File: src/rtl/seg_pkg.sv
// Shared constants for the multiplexed seven-segment scan driver.
//   SEG_OFF / AN_OFF : all segments / all anodes inactive (active-low pins)
//   HEX7_TABLE       : active-high gfedcba patterns for hex digits 0..F
//                      (uppercase A, C, E, F; lowercase b, d)
package seg_pkg;

  localparam logic [7:0] SEG_OFF = 8'hFF;
  localparam logic [7:0] AN_OFF  = 8'hFF;

  // Segment pattern with all of a..g dark, active-low.
  localparam logic [6:0] SEG7_DARK = 7'h7F;

  localparam logic [6:0] HEX7_TABLE [0:15] = '{
    7'h3F,  // 0
    7'h06,  // 1
    7'h5B,  // 2
    7'h4F,  // 3
    7'h66,  // 4
    7'h6D,  // 5
    7'h7D,  // 6
    7'h07,  // 7
    7'h7F,  // 8
    7'h6F,  // 9
    7'h77,  // A
    7'h7C,  // b
    7'h39,  // C
    7'h5E,  // d
    7'h79,  // E
    7'h71   // F
  };

endpackage

File: src/rtl/seg_hex_decode.sv
// Combinational hex-nibble to seven-segment decoder, active-low outputs.
//   nib   : 4-bit hex value
//   seg_n : {g,f,e,d,c,b,a}, 0 = segment lit
module seg_hex_decode
  import seg_pkg::*;
(
  input  logic [3:0] nib,
  output logic [6:0] seg_n
);

  always_comb begin
    seg_n = ~HEX7_TABLE[nib];
  end

endmodule

File: src/rtl/seg_scan_driver.sv
// Eight-digit common-anode seven-segment scan driver.
// Follows the free-running digit position from the clock divider, latches a
// 32-bit hex word plus decimal-point mask on a write strobe, and commits it to
// the display only when the scan wraps 7->0 so a frame never mixes old and new
// digits. Every digit switch is followed by a dead-time blank to suppress
// ghosting on the board.
//
// Ports:
//   clk      system clock
//   rst      asynchronous active-high reset
//   pos      3-bit scan position from the divider (normally +1 mod 8)
//   data_in  hex word, digit k = data_in[4k+3:4k]
//   dp_in    decimal-point enable per digit
//   data_we  one-cycle write strobe for data_in/dp_in
//   pending  a written value is waiting for the next frame commit
//   an       anode select, active-low, one-hot-cold
//   seg      {dp,g,f,e,d,c,b,a}, active-low
//
// Build option: define LEADING_ZERO_BLANK_EN to darken leading zero digits
// (digit 0 is always shown; decimal points are unaffected).
module seg_scan_driver
  import seg_pkg::*;
#(
  parameter int unsigned BLANK_CYCLES = 16,
  parameter int unsigned CNT_W        = 8
) (
  input  logic        clk,
  input  logic        rst,
  input  logic [2:0]  pos,
  input  logic [31:0] data_in,
  input  logic [7:0]  dp_in,
  input  logic        data_we,
  output logic        pending,
  output logic [7:0]  an,
  output logic [7:0]  seg
);

  localparam logic [CNT_W-1:0] BlankMax = CNT_W'(BLANK_CYCLES);

  logic [2:0]       pos_q;
  logic [CNT_W-1:0] dead_cnt;
  logic [31:0]      shadow_data;
  logic [7:0]       shadow_dp;
  logic [31:0]      disp_data;
  logic [7:0]       disp_dp;

  logic             pos_chg;
  logic             commit;
  logic             blanking;
  logic [3:0]       cur_nib;
  logic [6:0]       cur_seg_n;
  logic             digit_dark;

  // ---------------------------------------------------------------------------
  // Scan position tracking and frame commit
  // ---------------------------------------------------------------------------
  always_comb begin
    pos_chg = (pos != pos_q);
    // Commit only on the wrap into digit 0 so a whole frame shows one value.
    commit  = pos_chg && (pos == 3'd0) && pending;
  end

  always_ff @(posedge clk or posedge rst) begin
    if (rst) begin
      pos_q <= 3'd0;
    end else begin
      pos_q <= pos;
    end
  end

  // A write in the commit cycle lands in the shadow after the commit has taken
  // the old shadow contents, so pending stays set for the next frame.
  always_ff @(posedge clk or posedge rst) begin
    if (rst) begin
      shadow_data <= 32'h0;
      shadow_dp   <= 8'h00;
      pending     <= 1'b0;
    end else begin
      if (data_we) begin
        shadow_data <= data_in;
        shadow_dp   <= dp_in;
      end
      if (data_we) begin
        pending <= 1'b1;
      end else if (commit) begin
        pending <= 1'b0;
      end
    end
  end

  always_ff @(posedge clk or posedge rst) begin
    if (rst) begin
      disp_data <= 32'h0;
      disp_dp   <= 8'h00;
    end else if (commit) begin
      disp_data <= shadow_data;
      disp_dp   <= shadow_dp;
    end
  end

  // ---------------------------------------------------------------------------
  // Dead-time counter: restarts on every position change, saturates at the
  // blank length. Reset value is the saturated value.
  // ---------------------------------------------------------------------------
  always_ff @(posedge clk or posedge rst) begin
    if (rst) begin
      dead_cnt <= BlankMax;
    end else if (pos_chg) begin
      dead_cnt <= '0;
    end else if (dead_cnt < BlankMax) begin
      dead_cnt <= dead_cnt + CNT_W'(1);
    end
  end

  // ---------------------------------------------------------------------------
  // Digit selection and decode
  // ---------------------------------------------------------------------------
  always_comb begin
    cur_nib = disp_data[{pos_q, 2'b00} +: 4];
  end

  seg_hex_decode u_hex_decode (
    .nib   (cur_nib),
    .seg_n (cur_seg_n)
  );

`ifdef LEADING_ZERO_BLANK_EN
  logic [7:0] lead_zero;

  // Digit k is a leading zero when it and every digit above it are zero.
  // Digit 0 is never darkened so a zero value still shows a single "0".
  always_comb begin
    lead_zero = 8'h00;
    for (int k = 1; k < 8; k++) begin
      lead_zero[k] = ~|(disp_data >> (4 * k));
    end
  end

  always_comb begin
    digit_dark = lead_zero[pos_q];
  end
`else
  always_comb begin
    digit_dark = 1'b0;
  end
`endif

  // ---------------------------------------------------------------------------
  // Registered output stage
  // ---------------------------------------------------------------------------
  always_comb begin
    blanking = pos_chg || (dead_cnt < BlankMax);
  end

  always_ff @(posedge clk or posedge rst) begin
    if (rst) begin
      an  <= AN_OFF;
      seg <= SEG_OFF;
    end else if (blanking) begin
      an  <= AN_OFF;
      seg <= SEG_OFF;
    end else begin
      an  <= ~(8'b1 << pos_q);
      seg <= {~disp_dp[pos_q], (digit_dark ? SEG7_DARK : cur_seg_n)};
    end
  end

endmodule

File: config.mk
export PLATFORM = ihp-sg13g2
export DESIGN_NAME = seg_scan_driver
export DESIGN_NICKNAME = d
export VERILOG_FILES = /design/src/rtl/seg_pkg.sv /design/src/rtl/seg_hex_decode.sv /design/src/rtl/seg_scan_driver.sv
export SDC_FILE = /design/constraint.sdc
export NUM_CORES = 1
export LEC_CHECK = 0
export ABC_AREA = 1
export BUFFER_PORTS_ARGS = -buffer_cell sg13g2_buf_2
export CORE_MARGIN = 25
export CORE_UTILIZATION = 30
export CTS_CLUSTER_DIAMETER = 120
export DETAILED_ROUTE_END_ITERATION = 12
export HOLD_SLACK_MARGIN = 0.03
export PLACE_DENSITY = 0.6
export SLEW_MARGIN = 15
export SYNTH_ARGS = -nofsm -noshare
export SYNTH_HDL_FRONTEND = slang
export SYNTH_SLANG_ARGS = --single-unit
File: constraint.sdc
create_clock -name clk -period 2.15 [get_ports clk]
set_input_delay 0.1075 -clock clk [delete_from_list [all_inputs] [get_ports clk]]
set_output_delay 0.1075 -clock clk [all_outputs]
set_load 0.1 [all_outputs]
# --- Yosys cells after proc, flatten, opt, wreduce, memory -nomap -nowiden ---
# Memory sizes are Yosys's and may differ from the RTL's.
# Index checks and enable logic that the tools add are counted.
# Widths: inputs -> output; s select.
word_totals:
  n_memories: 1
  regBits: 108
  inputBits: 46
  romBits: 112
memory_table:
  columns: ["memory", "depth", "word_bits", "rd", "rd_clocked_by_memory_dff", "write_ports", "line_no", "source"]
  rows:
  - ["(name not given)", 16, 7, 1, 0, 0, "seg_hex_decode.sv:12", "seg_n = ~HEX7_TABLE[nib];"]
classes:
  n_addsub: 1
  magnitude_cmp: 3
  shifts: 2
  eq_ne: 1
  n_mux: 10
  reduce_logical: 6
  bitwise: 4
ops:
  columns: ["op", "n"]
  rows:
  - ["$mux 8", 4]
  - ["$shiftx 32x6->4", 1]
  - ["$mux 7", 2]
  - ["$add 8x1->8 const B", 1]
  - ["$lt 8x5->1 const B", 1]
  - ["$not 8->8", 1]
  - ["$shl 1x3->8 const A", 1]
  - ["$not 7->7", 1]
  - ["$ge 5x5->1 const B", 1]
  - ["$not 4->5", 1]
  - ["$lt 3x4->1 const B", 1]
  - ["$reduce_bool 2->1", 2]
  - ["$bmux 1 s3", 1]
  - ["$logic_not 3->1", 1]
  - ["$mux 1", 3]
  - ["$ne 3x3->1", 1]
  - ["$logic_and 1x1->1", 2]
  - ["$logic_or 1x1->1", 1]
  - ["$not 1->1", 1]

# --- Longest topological paths before layout ---
# Gate-level depths: netlist of run 1.
logic_depth:
  word_depth: 7
  mapped_depth: 12

# --- Cells and area by module ---
# Synthesis of run 1 repeated with hierarchy kept, for this count alone.
hier_totals:
  cells_unflattened: 459
  area_unflattened_um2: 8772.4
modules_own_cells:
  columns: ["module", "area_each_um2", "seq_area_each_um2", "instances", "cells_per_inst"]
  rows:
  - ["seg_scan_driver", 8482.1, 5290.8, 1, 424]
  - ["seg_hex_decode", 290.3, 0.0, 1, 35]

# --- Worst setup path before layout of run 1 ---
# Ideal clock, no wire load.
synth_path:
  path_kind: "reg2reg"
  start: "reg pending"
  end: "reg pending"
  setup_ns: 0.121
  slack_ns: 0.971
  stages_incl_launch_ff: 7
  arrival_ns: 1.058
  cell_sequence: "dfrbpq_1 inv_1 nor4_1 nand2_1 buf_2 buf_1 a21o_1"
synth_between:
  elab_chain_cells: 2
synth_lines:
  columns: ["item", "line_no", "source"]
  rows:
  - ["start: declaration", "seg_scan_driver.sv:33", "output logic pending,"]
  - ["start signal: assignment", "seg_scan_driver.sv:77", "pending <= 1'b0;"]
  - ["start signal: assignment", "seg_scan_driver.sv:84", "pending <= 1'b1;"]
  - ["start signal: assignment", "seg_scan_driver.sv:86", "pending <= 1'b0;"]
  - ["$logic_and 1x1->1", "seg_scan_driver.sv:60", "commit = pos_chg && (pos == 3'd0) && pending;"]
  - ["$reduce_bool 2->1 (no source line)", null, null]
# No other way between the ends.
# A chain may end at the register's enable or synchronous reset.

# --- Worst setup path after layout of run 1 ---
layout_path:
  start: "reg pos_q[1]"
  end: "reg seg[3]"
layout_between:
  elab_chain_cells: 7
  word_cells_on_any_way: 9
layout_lines:
  columns: ["item", "line_no", "source"]
  rows:
  - ["start: declaration", "seg_scan_driver.sv:40", "logic [2:0] pos_q;"]
  - ["start signal: assignment", "seg_scan_driver.sv:67", "pos_q <= pos;"]
  - ["$shiftx 32x6->4", "seg_scan_driver.sv:119", "cur_nib = disp_data[{pos_q, 2'b00} +: 4];"]
  - ["$not 4->5 (implied by the code)", "seg_hex_decode.sv:12", null]
  - ["$mem_v2 16x7", null, null]
  - ["$mux 7 (implied by the code) (2 in series)", "seg_hex_decode.sv:12", null]
  - ["$not 7->7", "seg_hex_decode.sv:12", null]
  - ["$mux 8 *", "seg_scan_driver.sv:159", "end else if (blanking) begin"]
  - ["end signal: assignment", "seg_scan_driver.sv:164", "seg <= {~disp_dp[pos_q], (digit_dark ? SEG7_DARK : cur_seg_n)};"]
  - ["end: declaration", "seg_scan_driver.sv:35", "output logic [7:0] seg"]
# Mark *: on every way between the ends. The rest lies on a longest branch, timed or not. The select of a mux whose other input is x is not followed.

==> results of run 1 <==
final cells by class:
class / instances / area, um^2
fill: 1746 / 17200
timing repair buffer: 153 / 1620
clock buffer: 17 / 749
multi-input combinational: 303 / 2580
sequential: 108 / 5290
clock inverter: 4 / 21.8
inverter: 78 / 445
placed cells by master, fill, tap and decap left out:
| cell type | netlist | final |
|---|---|---|
| a21o_1 | 2 | 2 |
| buf_8 | 2 | 1 |
| dfrbpq_1 | 108 | 108 |
| nor3_1 | 10 | 10 |
| buf_1 | 17 | 47 |
| a22oi_1 | 7 | 7 |
| nand3_1 | 19 | 19 |
| nor2b_1 | 16 | 16 |
| inv_2 | 4 | 5 |
| nor2_2 | 3 | 3 |
| nand2b_1 | 1 | 1 |
| nor4_1 | 2 | 2 |
| inv_1 | 72 | 75 |
| o21ai_1 | 85 | 85 |
| dlygate4sd3_1 | 0 | 44 |
| inv_4 | 2 | 2 |
| buf_16 | 0 | 16 |
| buf_2 | 2 | 62 |
| nor2_1 | 21 | 21 |
| xnor2_1 | 3 | 3 |
| nor2b_2 | 1 | 1 |
| nand2_1 | 112 | 112 |
| a21oi_1 | 10 | 10 |
| and3_1 | 2 | 2 |
| nand2_2 | 9 | 9 |
worst paths after layout:
path	from	to	slack (ns)
hold / removal	rst	disp_data[8]	0.05
max in group asynchronous	rst	shadow_dp[2]	1.43
min in group clk	data_we	shadow_data[9]	0.17
setup reg to reg	pos_q[1]	seg[3]	0.59
setup / recovery	pos_q[1]	seg[3]	0.59
hold reg to reg	dead_cnt[5]	dead_cnt[5]	0.28
cell families after synthesis:
family | share of synthesized area
AO/OA/AOI/OAI | 0.113
XOR/XNOR | 0.00512
buffers and inverters | 0.0743
flip-flops | 0.622
AND/OR/NAND/NOR | 0.185
timing repair:
item                                    CTS  global route
gates resized for setup                   0             0
hold buffers                             44             0
endpoints found under the setup margin    0             0
hold endpoints to repair                 43             0
synthesized netlist by cell type, drive strengths merged:
| cell | count | share of area |
|---|---|---|
| nor3 | 10 | 0.011 |
| and3 | 2 | 0.0030 |
| nand2b | 1 | 0.0011 |
| nand3 | 19 | 0.020 |
| a21oi | 10 | 0.011 |
| a22oi | 7 | 0.0089 |
| nor4 | 2 | 0.0026 |
| nor2 | 24 | 0.022 |
| inv | 78 | 0.052 |
| a21o | 2 | 0.0030 |
| nand2 | 121 | 0.11 |
| nor2b | 17 | 0.019 |
| buf | 21 | 0.022 |
| xnor2 | 3 | 0.0051 |
| o21ai | 85 | 0.091 |
| dfrbpq | 108 | 0.62 |
metrics by stage:
step | total power, W | setup slack (ns) | hold WS (ns) | instances
finish | 0.00519 | 0.591 | 0.0527 | 663
global route | 0.00537 | 0.434 | 0.0510 | 663
CTS | 0.00524 | 0.623 | 0.0364 | 663
detailed placement | 0.00350 | 0.630 | 0.220 | 598
global placement | 0.00349 | 0.717 | 0.220 | 598
floorplan | 0.00336 | 0.889 | 0.140 | 510
sequential cells by signal, indices dropped and copies added, names as in the netlist:
| register | cells |
|---|---|
| an | 8 |
| dead_cnt | 8 |
| disp_data | 32 |
| disp_dp | 8 |
| pending | 1 |
| pos_q | 3 |
| seg | 8 |
| shadow_data | 32 |
| shadow_dp | 8 |
report_power, final:
group          total [W]  internal [W]  switching, W
clock network    0.00166       0.00112      0.000545
registers        0.00308       0.00300     0.0000833
logic           0.000443      0.000199      0.000244
metal layers:
metal | vias to the layer above | global-route usage
Metal2 | 1604 | 0.106
Metal1 | 2010 | -
Metal4 | 0 | 0.000736
Metal3 | 48 | 0.0754
Metal5 | - | 0
==> results.py, run 1 <==
metrics = {
    "logic_synthesis": {
        "syn_area_mm2": 0.00850,
        "yosys_warnings": 1,
        "ys_seq_area_frac": 0.622,
        "synth_seq_cells": 108,
        "syn-num-nets": 556,
        "syn_inst": 510,
        "ys_types": 23,
        "avgSynthCellArea_um2": 16.7,
    },
    "cts": {
        "clkLatencyLatePin_ns": 0.30,
        "clock_path_buffers": 2,
        "cts-root-buf": "buf_8",
        "htreeDepth": 4,
        "cts.reportedPaths.clkPinSlew_ns": 0.03,
        "cts_setup_buffers": 0,
        "cts_tree": "done",
        "numCtsBuffers": 17,
        "clock_sinks": 108,
    },
    "critical_path": {
        "crit_fanout": 8,
        "crit_required_ns": 2.33,
        "startpoint_type": "flip-flop",
        "cp_slowest_cell": "dfrbpq_1",
        "path_depth": 12,
        "cp.arrival_ns": 1.74,
        "crit_type": "flip-flop to flip-flop",
        "cpMostUsedCell": "nand2_1",
        "reg2reg_depth": 12,
        "slowest_delay_ns": 0.25,
        "cp-end-kind": "flip-flop",
        "crit_chain": "buf_1, nand2_1, nor2b_1, nor2_1, nand2_1, nand2_2, buf_1, nand2_2, nand2_1, nor2_1, nand2_1, nor2b_1",
        "crit_buf_inv": 2,
        "crit_family": "simple AND/OR/NAND/NOR gates",
    },
    "routing": {
        "top_layer": "Metal4",
        "wl_metal4_um": 259,
        "drt_pass1_iterations": 4,
        "routedWlPerCell_um": 23.4,
        "wl_metal2_um": 8070,
        "vias": 3662,
        "wirelength_um": 15500,
        "metal3_length_um": 7170,
        "drt-initial-drc-count": 104,
        "drc_errors": 0,
        "antenna_left": 0,
        "via_per_inst": 5.52,
    },
    "floorplan": {
        "core_area_mm2": 0.0279,
        "die-area_mm2": 0.0477,
        "die_w_um": 218,
        "ios": 63,
        "core.rowCount": 44,
        "n_tap_cell": 0,
        "die_h_um": 218,
        "start_util": 0.305,
    },
    "cells_and_area": {
        "fin_util": 0.384,
        "final_layout_size_suffix_gt1_frac": 0.149,
        "nNetsFinal": 707,
        "post-route-cell-area_mm2": 0.0107,
        "area_growth_pct": 25.9,
        "n_antenna_cell": 0,
    },
    "placement": {
        "io_buffers": 62,
        "placed_area_mm2": 0.00922,
        "place_congestion": 0.524,
        "hpwl_um": 12600,
    },
    "sta": {
        "post-route-period-util": 0.725,
        "drv_fanout": 1,
        "rsz0062_at_grt": "false",
        "clock.fmax_mhz": 642,
        "setup_violations": 0,
        "tightestPinTransition_ns": 0.369,
        "final_hold_viol_count": 0,
        "period_minus_slack_ns": 1.56,
        "drv_slew": 0,
        "finClkSkew_ns": 0.00803,
        "setup_tns_ns": 0,
        "max-slew-margin-rel": 0.853,
    },
    "global_route": {
        "grt_pass1_wl_um": 24900,
        "grt.overflow.total": 0,
        "grt_use_total": 0.0447,
        "grt_max_degree": 17,
        "antenna_found_initial": 0,
        "grt_pass1_vias": 4003,
    },
    "min_path": {
        "min_path_type": "primary input to async pin",
    },
    "run_status": {
        "status": "finished, violations left",
        "failed_checks": "max-fanout violations",
    },
    "pwr": {
        "p_leak_nw": 1140,
        "vdd_drop_max_mv": 3.59,
        "power_density_mw_per_mm2": 485,
    },
    "job": {
        "maxCapViolCount": 0,
    },
}
Note: power is estimated with default switching activity, not from simulation.
==> run 2: changes to the inputs <==
- clock period: 2.15 -> 1.3 ns (I/O delays scaled with it)
==> results.py, run 2 (synthesized netlist as in run 1, its figures left out) <==
metrics = {
    "sta": {
        "fin_ws_ns": 0.0467,
        "setup_tns_ns": 0,
        "tightestPinTransition_ns": 0.229,
        "drv_fanout": 1,
        "period_minus_slack_ns": 1.25,
        "clock.fmax_mhz": 798,
        "finClkSkew_ns": 0.0255,
        "drv_slew": 0,
        "max-slew-margin-rel": 0.909,
        "rsz0062_at_grt": "true",
        "final_hold_viol_count": 0,
        "setup_violations": 0,
        "post-route-period-util": 0.964,
    },
    "pwr": {
        "clkPwrFrac": 0.321,
        "p_leak_nw": 1120,
        "internal_power_w": 0.00718,
        "p_sw_frac": 0.172,
        "pwr-share-seq": 0.587,
        "power_density_mw_per_mm2": 781,
        "combPwrFrac": 0.092,
        "vdd_drop_max_mv": 19.4,
        "p_sw_w": 0.00149,
    },
    "routing": {
        "wirelength_um": 16100,
        "drt-initial-drc-count": 168,
        "antenna_left": 0,
        "routedWlPerCell_um": 23.2,
        "vias": 3769,
        "drc_errors": 0,
        "via_per_inst": 5.43,
        "drt_pass1_iterations": 4,
    },
    "floorplan": {
        "core.rowCount": 44,
        "die_h_um": 218,
        "ios": 63,
        "die_w_um": 218,
        "start_util": 0.305,
        "core_area_mm2": 0.0279,
        "n_tap_cell": 0,
        "die-area_mm2": 0.0477,
    },
    "placement": {
        "hpwl_um": 12700,
        "io_buffers": 62,
        "dp.cells": 619,
        "place_congestion": 0.522,
        "place_ws_ns": -0.0389,
        "placed_area_mm2": 0.00949,
    },
    "cts": {
        "clock_path_buffers": 2,
        "cts_tree": "done",
        "numCtsBuffers": 17,
        "clock_sinks": 108,
        "htreeDepth": 4,
        "clkLatencyLatePin_ns": 0.31,
        "cts-root-buf": "buf_8",
        "cts.reportedPaths.clkPinSlew_ns": 0.03,
    },
    "cells_and_area": {
        "area_growth_pct": 30.6,
        "n_fill_cell": 1722,
        "layout_common_cells": "nand2_1 (109), dfrbpq_1 (106), o21ai_1 (85), buf_2 (75), inv_1 (74)",
        "nNetsFinal": 738,
        "instances_no_fill": 694,
        "n_antenna_cell": 0,
        "fin_util": 0.399,
        "final_layout_size_suffix_gt1_frac": 0.189,
        "final_common_cell": "nand2_1",
        "post-route-cell-area_mm2": 0.0111,
        "largestRegisters": "disp_data: 32 flops, shadow_data: 32 flops",
    },
    "critical_path": {
        "startpoint_type": "flip-flop",
        "r2r_slack_ns": 0.05,
        "crit_fanout": 7,
        "crit_required_ns": 1.49,
        "cp.arrival_ns": 1.44,
        "cp-end-kind": "flip-flop",
        "crit_type": "flip-flop to flip-flop",
    },
    "global_route": {
        "grtUsagemetal2": 0.110,
        "grt_pass1_wl_um": 25400,
        "busiest_layer": "Metal2",
        "grt.overflow.total": 0,
        "antenna_found_initial": 0,
        "metal3_usage": 0.0766,
        "grt_pass1_vias": 4060,
        "grt_max_degree": 17,
        "use_metal4": 0.000736,
        "grt_use_total": 0.0459,
    },
    "run_status": {
        "status": "finished, violations left",
        "failed_checks": "max-fanout violations",
    },
    "job": {
        "maxCapViolCount": 0,
    },
    "min_path": {
        "min_path_type": "primary input to flip-flop",
    },
}
-- run 2: final timing paths --
kind,cells past startpoint,startpoint,to
setup / recovery,9,pos_q[0],seg[5]
hold / removal,4,data_we,shadow_data[8]
setup reg to reg,9,pos_q[0],seg[5]
hold reg to reg,1,dead_cnt[6],dead_cnt[6]
max in group asynchronous,4,rst,shadow_data[13]
min in group asynchronous,3,rst,disp_data[18]
-- run 2: final cells by class --
cell class              instances  area (um^2)  area share
clock buffers                  17          749      0.0675
clock inverters                 4         21.8     0.00196
inverters                      78          446      0.0402
multi-input cells             303         2610       0.235
flip-flops and latches        108         5290       0.477
repair buffers                184         1980       0.179
-- run 2: worst max-delay path, stage by stage, from the launching register on --
cell      delay, ns
dfrbpq_2       0.24
inv_2          0.04
buf_1          0.11
nor2_2         0.09
a22oi_1        0.09
nand2_1        0.07
nand2_2        0.14
buf_1          0.14
nor3_1         0.14
nor3_1         0.07
-- run 2: what timing repair did --
action / CTS / global route
hold buffers: 45 / 0
setup buffers: 0 / 9
setup endpoints to repair: 7 / 16
hold endpoints to repair: 43 / 0
gates resized for setup: 2 / 13
pin swaps: 0 / 3
-- run 2: power groups by stage --
| stage | logic, W | clock network (W) | registers [W] |
|---|---|---|---|
| finish | 0.000794 | 0.00279 | 0.00510 |
| CTS | 0.000773 | 0.00283 | 0.00510 |
| global placement | 0.000660 | 0 | 0.00513 |
| detailed placement | 0.000685 | 0 | 0.00514 |
| floorplan | 0.000469 | 0 | 0.00508 |
| global route | 0.000894 | 0.00296 | 0.00513 |
-- run 2: routing by layer --
layer / share of wire / wire [um] / up-vias
Metal5: 0 / 0 / -
Metal3: 0.45 / 7330 / 51
Metal2: 0.53 / 8490 / 1645
Metal1: - / - / 2073
Metal4: 0.018 / 294 / 0
-- run 2: stage by stage --
step / hold slack (ns) / power (W)
detailed placement: 0.178 / 0.00582
global placement: 0.175 / 0.00579
CTS: 0.0598 / 0.00871
floorplan: 0.0972 / 0.00555
global route: 0.0654 / 0.00899
finish: 0.0716 / 0.00868
